--- src/rtl/chain_manager.sv ---
// chain_manager: bump allocator that builds a singly linked chain of segments.
//   Each accepted request carves `size` words off the tail of a linear
//   address space and appends a new entry to the chain. Entries are never
//   freed; only reset clears the chain.
//
// Parameters
//   DEPTH      number of chain entries (2..8)
//   MEM_WORDS  size of the managed address space in words (1..65535)
//
// Ports
//   clk         clock, all state changes on the rising edge
//   rst         asynchronous active-high reset
//   request     allocation request, level sensitive (one request per edge)
//   size[7:0]   requested length in words
//   ack         one-cycle pulse after an accepted request
//   err         one-cycle pulse after a rejected request
//   alloc_idx   entry index of the last accepted allocation
//   alloc_base  base address of the last accepted allocation
//   count       number of valid chain entries
//   free_words  MEM_WORDS - tail (only when CHAIN_MANAGER_STATS_EN is defined)
//
// Entry layout (MSB..LSB): valid[28] last[27] next[26:24] size[23:16] base[15:0]
//
// Optional build macro: CHAIN_MANAGER_STATS_EN adds the free_words output.
module chain_manager #(
  parameter int DEPTH     = 6,
  parameter int MEM_WORDS = 1024
) (
  input  logic        clk,
  input  logic        rst,
  input  logic        request,
  input  logic [7:0]  size,
  output logic        ack,
  output logic        err,
  output logic [2:0]  alloc_idx,
  output logic [15:0] alloc_base,
  output logic [3:0]  count
`ifdef CHAIN_MANAGER_STATS_EN
  ,
  output logic [15:0] free_words
`endif
);

  localparam logic [16:0] MEM_LIM = 17'(MEM_WORDS);
  localparam logic [3:0]  DEPTH_L = 4'(DEPTH);

  logic [28:0] chain [DEPTH];
  logic [15:0] tail;

  // Sum kept at 17 bits so a request near the top of a 64K space cannot wrap
  // and slip past the bound check.
  logic [16:0] end_addr;
  logic        size_zero;
  logic        full;
  logic        overflow;
  logic        accept;
  logic [28:0] new_entry;

  always_comb begin
    end_addr  = {1'b0, tail} + {9'b0, size};
    size_zero = (size == 8'd0);
    full      = (count >= DEPTH_L);
    overflow  = (end_addr > MEM_LIM);
    // Every reject reason yields the same err pulse, so the precedence
    // order only matters for readability here.
    accept    = request && !size_zero && !full && !overflow;
    new_entry = {1'b1, 1'b1, 3'd0, size, tail};
  end

  always_ff @(posedge clk or posedge rst) begin
    if (rst) begin
      for (int i = 0; i < DEPTH; i++) chain[i] <= '0;
      tail       <= '0;
      count      <= '0;
      alloc_idx  <= '0;
      alloc_base <= '0;
      ack        <= 1'b0;
      err        <= 1'b0;
    end else begin
      ack <= accept;
      err <= request && !accept;
      if (accept) begin
        // Write the new tail entry and relink the previous tail in the same
        // edge; matching on count avoids a variable-width array index.
        for (int i = 0; i < DEPTH; i++) begin
          if (count == 4'(i)) begin
            chain[i] <= new_entry;
          end else if (count == 4'(i + 1)) begin
            chain[i][27]    <= 1'b0;
            chain[i][26:24] <= 3'(i + 1);
          end
        end
        tail       <= end_addr[15:0];
        count      <= count + 4'd1;
        alloc_idx  <= count[2:0];
        alloc_base <= tail;
      end
    end
  end

`ifdef CHAIN_MANAGER_STATS_EN
  assign free_words = 16'(MEM_WORDS) - tail;
`endif

endmodule

--- config.mk ---
export PLATFORM = asap7
export DESIGN_NAME = chain_manager
export DESIGN_NICKNAME = d
export VERILOG_FILES = /design/src/rtl/chain_manager.sv
export SDC_FILE = /design/constraint.sdc
export NUM_CORES = 1
export LEC_CHECK = 0
export ABC_CLOCK_PERIOD_IN_PS = 490
export BUFFER_PORTS_ARGS = -buffer_cell BUFx3_ASAP7_75t_R
export CAP_MARGIN = 25
export CORE_MARGIN = 1
export CORE_UTILIZATION = 45
export CORNER = TC
export CTS_CLUSTER_SIZE = 14
export DETAILED_ROUTE_END_ITERATION = 7
export MAX_ROUTING_LAYER = M5
export PLACE_DENSITY = 0.75
export SETUP_SLACK_MARGIN = 40.0
export SLEW_MARGIN = 10
export SYNTH_ARGS = -nofsm -noshare
export SYNTH_HDL_FRONTEND = slang
export SYNTH_SLANG_ARGS = --single-unit
export TNS_END_PERCENT = 1
--- constraint.sdc ---
# times in ps, capacitances in fF
create_clock -name clk -period 490 [get_ports clk]
set_clock_uncertainty 20 [all_clocks]
set_input_delay 24.5 -clock clk [delete_from_list [all_inputs] [get_ports clk]]
set_output_delay 24.5 -clock clk [all_outputs]
set_load 1 [all_outputs]
==> results of run 1 <==
[cell type report]
cell class,count,area (um2),area share
clock buffer,6,0.5686,0.01245
clock inverter,1,0.07290,0.001596
inverter,49,2.202,0.04821
multi-input combinational,152,17.85,0.3908
sequential,41,15.54,0.3404
tap,64,1.866,0.04087
tie,41,1.793,0.03927
timing repair buffer,63,5.774,0.1264
[final timing paths]
kind / slack [ps] / start / to / cells after the start
worst max-delay path: 15 / tail[0] / tail[2] / 13
worst min-delay path: 8 / size[1] / tail[1] / 4
worst max register to register: 15 / tail[0] / tail[2] / 13
worst min register to register: 34 / tail[12] / tail[12] / 1
max in group asynchronous: 398 / rst / tail[1] / 5
min in group asynchronous: 17 / rst / count[0] / 5
[flip-flops by register name, summed over array words and instances, names as in the netlist]
signal and flops:
tail 16, ack 1, alloc_base 16, alloc_idx 3, err 1, count 4
[power groups by stage]
stage / combinational (W) / sequential, W / clock, W
2_1_floorplan: 0.000286 / 0.000165 / 0
3_3_place_gp: 0.000346 / 0.000171 / 0
3_5_place_dp: 0.000350 / 0.000172 / 0
4_1_cts: 0.000368 / 0.000168 / 0.0000517
5_1_grt: 0.000397 / 0.000171 / 0.0000542
6_report: 0.000379 / 0.000168 / 0.0000508
[per-layer routing]
layer | wire [um] | vias to the layer above | track usage
M5 | 22 | 0 | 0.02070
M2 | 257 | 1381 | 0.1636
M7 | 0 | - | -
M1 | - | 981 | -
M3 | 317 | 135 | 0.1302
M4 | 51 | 23 | 0.01761
M6 | 0 | 0 | -
[synthesized netlist by cell type, drive strengths merged]
cell type  instances  area, um2
INV               49      2.202
DFFASRHQN         41      15.54
XNOR2             18      2.945
AO21              17      1.502
OA21              17      1.735
AND3              16      1.400
AND2              15      1.312
NAND2             10     0.9914
AOI21              9      1.050
BUF                9     0.8311
OR4                6     0.6124
OA211              5     0.5832
OR3                5     0.4520
AND4               4     0.4228
OAI21              4     0.4666
OR2                4     0.3499
XOR2               4     0.6415
AND5               3     0.5249
AOI211             2     0.3499
MAJ                2     0.2624
NOR2               2     0.1750
AO211              1     0.2333
FA                 1     0.2041
NOR3               1     0.1604
OA221              1     0.2333
OA222              1     0.1750
OA31               1     0.2187
OAI22              1     0.1458
OR5                1     0.1166
TIEHI              1    0.04374
[kinds of logic after synthesis]
logic type	count (synthesis)	synth area share
other	1	0.001219
flip-flops	41	0.4332
AO/OA/AOI/OAI	59	0.1865
XOR/XNOR	22	0.09996
buffers and inverters	58	0.08452
AND/OR/NAND/NOR	67	0.1816
adder cells (fa/ha/maj)	3	0.01300
[worst register-to-register path, stage delays in order, from the launching register on]
cell	delay [ps]
DFFASRHQNx1	66
INVx1	14
AND2x2	24
FAx1	29
INVx1	17
MAJx2	32
MAJx2	31
XNOR2x2	31
AND5x2	38
AND4x1	36
AO211x2	45
BUFx6f	27
AND3x1	27
XNOR2x2	23
[metrics by stage]
step	worst slack (ps)	util
4_1_cts	18.00	0.5894
6_report	15.05	0.5968
5_1_grt	3.933	0.5968
2_1_floorplan	3.632	-
3_5_place_dp	6.305	0.5625
3_3_place_gp	13.70	0.5625
[what timing repair did]
action	CTS	global route
endpoints found under the hold margin	43	2
setup buffers	4	4
setup endpoints to repair	34	34
hold buffers	5	1
gates resized for setup	3	3
pin swaps	6	10
gates cloned	1	1
==> results.json, run 1 <==
{
  "clock-sinks": 41,
  "drtIter0Drc": 35,
  "coreArea_um2": 76.52,
  "via_per_inst": 6.043,
  "rsz0062_at_grt": "yes",
  "dieArea_um2": 119.4,
  "dpl.hpwl_um": 497.6,
  "ys_ff_latch": 41,
  "fillCellCount": 407,
  "critical_path.top_delay_family": "simple AND/OR/NAND/NOR gates",
  "cts.path.max_buffers": 2,
  "post-route-min-period_ps": 474.9,
  "io_buffers": 35,
  "slowest_stage": "DFFASRHQNx1",
  "stdcell_count": 417,
  "cp-end-kind": "flop",
  "fin_crit_sh": 0.9693,
  "cts_tree": "done",
  "drtAntennaViolNets": 0,
  "num_rows": 32,
  "max_freq_mhz": 2106,
  "combPwrFrac": 0.634,
  "vdd_drop_max_uv": 3032,
  "setup_viol": 0,
  "setup.worst_path.start_class": "flop",
  "cts.clk_slew.worst_paths_ps": 36,
  "grt_start_max_net_pins": 42,
  "p_sw_w": 0.0002332,
  "clock_latency_ps": 53,
  "p_leak_nw": 32.87,
  "die_h_um": 10.93,
  "slowest_delay_ps": 66,
  "cp_max_fo": 8,
  "drc": 0,
  "pin_count": 36,
  "ys_seq_area_frac": 0.4332,
  "crit_chain": "INVx1 > AND2x2 > FAx1 > INVx1 > MAJx2 > MAJx2 > XNOR2x2 > AND5x2 > AND4x1 > AO211x2 > BUFx6f > AND3x1 > XNOR2x2",
  "avgSynthCellArea_um2": 0.1430,
  "yosys_warnings": 1,
  "cap_viol_max_count": 0,
  "grt_pass1_vias": 2310,
  "critPathKind": "reg -> reg",
  "hold_viol_final": 0,
  "finalPower_w": 0.0005983,
  "drt_wl_total_um": 648,
  "avgRoutedWirePerCell_um": 1.554,
  "die_w_um": 10.93,
  "layout-drive-gt1-share": 0.4193,
  "syn_to_final_growth_pct": 27.27,
  "netlist_area_um2": 35.88,
  "start_util": 0.4689,
  "place_inst": 394,
  "worstMarginPinSlew_ps": 120.9,
  "power_density_nw_per_um2": 13100,
  "switching_share": 0.3898,
  "crit_buf_inv": 3,
  "ys_types": 40,
  "cp.required_ps": 508,
  "relSlewSlack": 0.6223,
  "htree_levels": 2,
  "grt_pass1_wl_mm": 1.079,
  "cp.arrival_ps": 493,
  "final_area_um2": 45.66,
  "grt_usage": 0.08833,
  "p_seq_frac": 0.281,
  "antenna_cells": 0,
  "grt_overflow": 0,
  "setup_tns_ps": 0,
  "hp-class": "in -> reg",
  "intPower_w": 0.0003651,
  "firstDrtPassIters": 2,
  "status": "finished, final reports clean",
  "mostFrequentLayoutCell": "BUFx3",
  "holdWs_ps": 7.573,
  "gp_congestion": 0.5532,
  "nets": 365,
  "vias": 2520,
  "cts_buffers": 5,
  "cts-root-buf": "BUFx2",
  "placed_cell_area_um2": 43.04,
  "clkPwrFrac": 0.085,
  "mostFrequentLayoutCells": "BUFx3, INVx1, DFFASRHQNx1, TIEHIx1, OA21x2",
  "syn_inst": 251,
  "slew_viol_final": 0
}
Note: power is estimated with default switching activity, not from simulation.
==> inputs of run 2 (changes only) <==
CAP_MARGIN = 10   (was 25)
MAX_ROUTING_LAYER = default   (was M5)
==> run 2 against run 1 <==
Wire length up 0.31%. Die area unchanged. Clock power up 1%. Non-clock buffer count unchanged. Worst setup slack better by 1.3 ps. Core utilization unchanged. Via count up 1.9%. Sequential power about the same. Combinational power about the same. First-iteration DRC count up 8.6%. Register-to-register slack about the same. Largest cell class unchanged.
==> results.json, run 2 (same netlist as run 1, synthesis figures left out) <==
{
  "status": "finished, final reports clean",
  "setup_tns_ps": 0,
  "post-route-min-period_ps": 473.6,
  "drtIter0Drc": 38,
  "slowest_stage": "DFFASRHQNx1",
  "layout-drive-gt1-share": 0.4193,
  "cp-end-kind": "flop",
  "fillCellCount": 393,
  "rsz0062_at_grt": "yes",
  "grt_start_max_net_pins": 42,
  "cap_viol_max_count": 0,
  "grt_pass1_wl_mm": 1.072,
  "cp.required_ps": 508,
  "io_buffers": 35,
  "cp_max_fo": 8,
  "mostFrequentLayoutCell": "BUFx3",
  "cts.path.max_buffers": 2,
  "grt_use_m4": 0.01928,
  "setup.worst_path.start_class": "flop",
  "syn_to_final_growth_pct": 27.27,
  "nets": 365,
  "dieArea_um2": 119.4,
  "gp_congestion": 0.5213,
  "max_freq_mhz": 2111,
  "antenna_cells": 0,
  "avgRoutedWirePerCell_um": 1.559,
  "drt_wl_total_um": 650,
  "cts-root-buf": "BUFx2",
  "die_w_um": 10.93,
  "grt_usage": 0.06790,
  "m3_usage": 0.1320,
  "start_util": 0.4689,
  "hp-class": "in -> reg",
  "relSlewSlack": 0.6109,
  "crit_chain": "INVx1 > AND2x2 > FAx1 > INVx1 > MAJx2 > MAJx2 > XNOR2x2 > AND5x2 > AND5x2 > AO211x2 > BUFx6f > AND3x1 > XNOR2x2",
  "fin_crit_sh": 0.9666,
  "cp.arrival_ps": 492,
  "power_density_nw_per_um2": 13100,
  "die_h_um": 10.93,
  "pin_count": 36,
  "grt_overflow": 0,
  "finish.utilization": 0.5968,
  "use_m2": 0.1562,
  "mostFrequentLayoutCells": "BUFx3, INVx1, DFFASRHQNx1, TIEHIx1, OA21x2",
  "clock_latency_ps": 54,
  "drc": 0,
  "vdd_drop_max_uv": 2870,
  "cts_tree": "done",
  "holdWs_ps": 7.187,
  "critPathKind": "reg -> reg",
  "clock-sinks": 41,
  "hold_viol_final": 0,
  "slew_viol_final": 0,
  "vias": 2569,
  "coreArea_um2": 76.52,
  "cts.clk_slew.worst_paths_ps": 37,
  "largestRegisters": "alloc_base x16, tail x16, count x4",
  "place_inst": 394,
  "worstMarginPinSlew_ps": 124.5,
  "top_usage_layer": "M2",
  "via_per_inst": 6.161,
  "num_rows": 32,
  "p_leak_nw": 32.97,
  "dpl.hpwl_um": 497.8,
  "firstDrtPassIters": 3,
  "slowest_delay_ps": 66,
  "grt_pass1_vias": 2349,
  "stdcell_count": 417,
  "setup_viol": 0,
  "htree_levels": 2,
  "drtAntennaViolNets": 0,
  "cts_buffers": 5
}
[run 2: cell counts in the layout (fill, tap and decap cells not counted)]
Identical to the previous run, type by type.
[run 2: area by class of cell]
type / count / area (um2) / area share
tie cells: 41 / 1.793 / 0.03927
clock inverters: 1 / 0.07290 / 0.001596
inverters: 49 / 2.202 / 0.04821
flip-flops and latches: 41 / 15.54 / 0.3404
well taps: 64 / 1.866 / 0.04087
clock buffers: 6 / 0.5686 / 0.01245
multi-input cells: 152 / 17.85 / 0.3908
repair buffers: 63 / 5.774 / 0.1264
[run 2: where the power goes]
group,total [W],switching [W],internal (W)
clock network,0.0000513,0.0000314,0.0000198
logic,0.000378,0.000174,0.000204
registers,0.000169,0.0000277,0.000141
total,0.000598,0.000233,0.000365
[run 2: routing by layer]
layer / part of all wire / routed length [um]
M2: 0.39 / 253
M3: 0.49 / 317
M4: 0.085 / 55
M5: 0.037 / 24
M6: 0 / 0
M7: 0 / 0
[run 2: worst paths after layout]
| kind | from | to | slack, ps | depth (start not counted) |
|---|---|---|---|---|
| setup / recovery | tail[0] | tail[2] | 16 | 13 |
| hold / removal | size[1] | tail[1] | 7 | 4 |
| setup reg to reg | tail[0] | tail[2] | 16 | 13 |
| hold reg to reg | tail[12] | tail[12] | 34 | 1 |
| max in group asynchronous | rst | alloc_base[12] | 398 | 5 |
| min in group asynchronous | rst | count[0] | 16 | 5 |
[run 2: worst max-delay path, delay by kind of cell (launching register included)]
kind                     cells  cell delay [ps]
AO/OA/AOI/OAI                1               38
adder cells (fa/ha/maj)      3               91
XOR/XNOR                     2               53
flip-flops                   1               66
AND/OR/NAND/NOR              4              131
buffers and inverters        3               57
[run 2: metrics by stage]
step / cell area [um2] / worst slack (ps) / total power [W]
after floorplan: 37.63 / 3.632 / 0.0004506
final: 45.66 / 16.37 / 0.0005980
after detailed placement: 43.04 / 7.296 / 0.0005215
after global placement: 43.04 / 13.76 / 0.0005171
after global routing: 45.66 / 5.552 / 0.0006194
after CTS: 45.27 / 17.40 / 0.0005902
[run 2: timing repair]
item                                    4_1_cts  5_1_grt
resized for setup                             3        3
cloned                                        1        1
endpoints found under the hold margin        43        1
pin swaps                                    11       11
setup buffers                                 6        2
hold buffers                                  5        1
endpoints found under the setup margin       34       34
==> inputs of run 3 (changes only) <==
ABC_CLOCK_PERIOD_IN_PS = 575   (was 490)
PLACE_DENSITY = 0.72   (was 0.75)
clock period = 575 ps   (was 490 ps; I/O delays follow)
==> run 3 against run 2 <==
Die area stayed put. Final cell count is 3.8% lower. Cell area is 5.1% lower.
==> results.json, run 3 (same netlist as run 1, synthesis figures left out) <==
{
  "status": "finished, final reports clean",
  "rr_worst_depth": 14,
  "gp_congestion": 0.5504,
  "worstMarginPinSlew_ps": 131.8,
  "via_per_inst": 6.097,
  "syn_to_final_growth_pct": 20.72,
  "coreArea_um2": 76.52,
  "setup_tns_ps": 0,
  "setup.worst_path.start_class": "flop",
  "cp-end-kind": "flop",
  "cp.required_ps": 610,
  "io_buffers": 35,
  "drtAntennaViolNets": 0,
  "dieArea_um2": 119.4,
  "die_w_um": 10.93,
  "drt_wl_total_um": 628,
  "critPathKind": "reg -> reg",
  "mostFrequentLayoutCells": "INVx1, BUFx3, DFFASRHQNx1, TIEHIx1, OA21x2",
  "grt_pass1_wl_mm": 1.071,
  "cts_buffers": 5,
  "start_util": 0.4689,
  "max_freq_mhz": 1913,
  "mostFrequentLayoutCell": "INVx1",
  "vias": 2445,
  "drc": 0,
  "pin_count": 36,
  "finalPower_w": 0.0004729,
  "relSlewSlack": 0.5880,
  "cp_max_fo": 21,
  "cap_viol_max_count": 0,
  "clock-sinks": 41,
  "m4WireLength_um": 45,
  "p_leak_nw": 29.68,
  "grt_overflow": 0,
  "cts.clk_slew.worst_paths_ps": 40,
  "rsz0062_at_grt": "no",
  "largestRegisters": "alloc_base x16, tail x16, count x4",
  "dpl.hpwl_um": 487.7,
  "finish.utilization": 0.5661,
  "cts_tree": "done",
  "cts.path.max_buffers": 2,
  "firstDrtPassIters": 4,
  "power_density_nw_per_um2": 10920,
  "antenna_cells": 0,
  "grt_usage": 0.06714,
  "cts-root-buf": "BUFx2",
  "cp.arrival_ps": 557,
  "nets": 348,
  "post-route-min-period_ps": 522.6,
  "avgRoutedWirePerCell_um": 1.566,
  "clock_latency_ps": 55,
  "drtIter0Drc": 52,
  "htree_levels": 2,
  "grt_start_max_net_pins": 42,
  "hp-class": "in -> async",
  "setup_viol": 0,
  "rr_endpoint": "err",
  "hold_viol_final": 0,
  "num_rows": 32,
  "placed_cell_area_um2": 42.17,
  "slew_viol_final": 0,
  "grt_pass1_vias": 2345,
  "fin_crit_sh": 0.9089,
  "layout-drive-gt1-share": 0.3858,
  "routed-wl-m3_um": 322,
  "final_area_um2": 43.32,
  "wl_m2_um": 241,
  "vdd_drop_max_uv": 2542,
  "die_h_um": 10.93,
  "r2r-start": "tail[0]",
  "r2r_slack_ps": 52
}
run 3: changes by cell type in the layout (fill, tap and decap cells not counted):
cell,delta
AO211x2,-1
BUFx10,-1
BUFx3,-9
AND5x1,+2
AND5x2,-2
BUFx6f,-6
INVx5,+1
run 3: layer usage:
layer | up-vias | share of wire | global-route usage
M6 | 0 | 0 | 0
M2 | 1370 | 0.38 | 0.1486
M4 | 24 | 0.072 | 0.02193
M3 | 109 | 0.51 | 0.1371
M5 | 0 | 0.030 | 0.01967
M1 | 942 | - | -
M7 | - | 0 | 0
run 3: area by class of cell:
| type | instances | area [um2] |
|---|---|---|
| tap | 64 | 1.866 |
| fill | 411 | 33.20 |
| inverter | 49 | 2.202 |
| timing repair buffer | 47 | 4.039 |
| sequential | 41 | 15.54 |
| tie | 41 | 1.793 |
| multi-input combinational | 151 | 17.26 |
| clock buffer | 6 | 0.4374 |
| clock inverter | 2 | 0.1750 |
run 3: critical path: stages (launching register included):
cell	delay (ps)
DFFASRHQNx1	73
INVx1	15
AND2x2	24
FAx1	28
INVx1	18
MAJx2	32
MAJx2	36
XNOR2x2	32
AND5x1	40
AND4x1	37
AO211x2	51
NAND2x2	22
BUFx3	42
AND2x2	31
BUFx2	18
run 3: worst max path at each step:
stage / slack [ps] / cells after the start / to / start
final: 52 / 14 / err / tail[0]
after global routing: 37 / 14 / err / tail[0]
after CTS: 49 / 14 / err / tail[0]
after detailed placement: 56 / 13 / tail[9] / tail[0]
after global placement: 65 / 13 / tail[9] / tail[0]
after floorplan: 87 / 13 / tail[5] / tail[0]
run 3: report_power, final:
| part | total, W | switching [W] | internal, W |
|---|---|---|---|
| clock | 0.0000414 | 0.0000289 | 0.0000125 |
| combinational | 0.000286 | 0.000135 | 0.000150 |
| sequential | 0.000146 | 0.0000259 | 0.000120 |
| total | 0.000473 | 0.000190 | 0.000283 |
run 3: per-stage QoR:
| step | worst slack, ps | hold slack (ps) | cells |
|---|---|---|---|
| global placement | 64.63 | 32.81 | 386 |
| floorplan | 87.05 | 15.54 | 291 |
| finish | 52.38 | 1.402 | 401 |
| CTS | 49.04 | 3.898 | 399 |
| global route | 36.82 | 2.689 | 401 |
| detailed placement | 56.36 | 32.40 | 386 |
run 3: what timing repair did:
item	CTS	global route
setup buffers	0	2
endpoints found under the hold margin	43	0
endpoints found under the setup margin	0	2
resized for setup	0	0
hold buffers	5	0
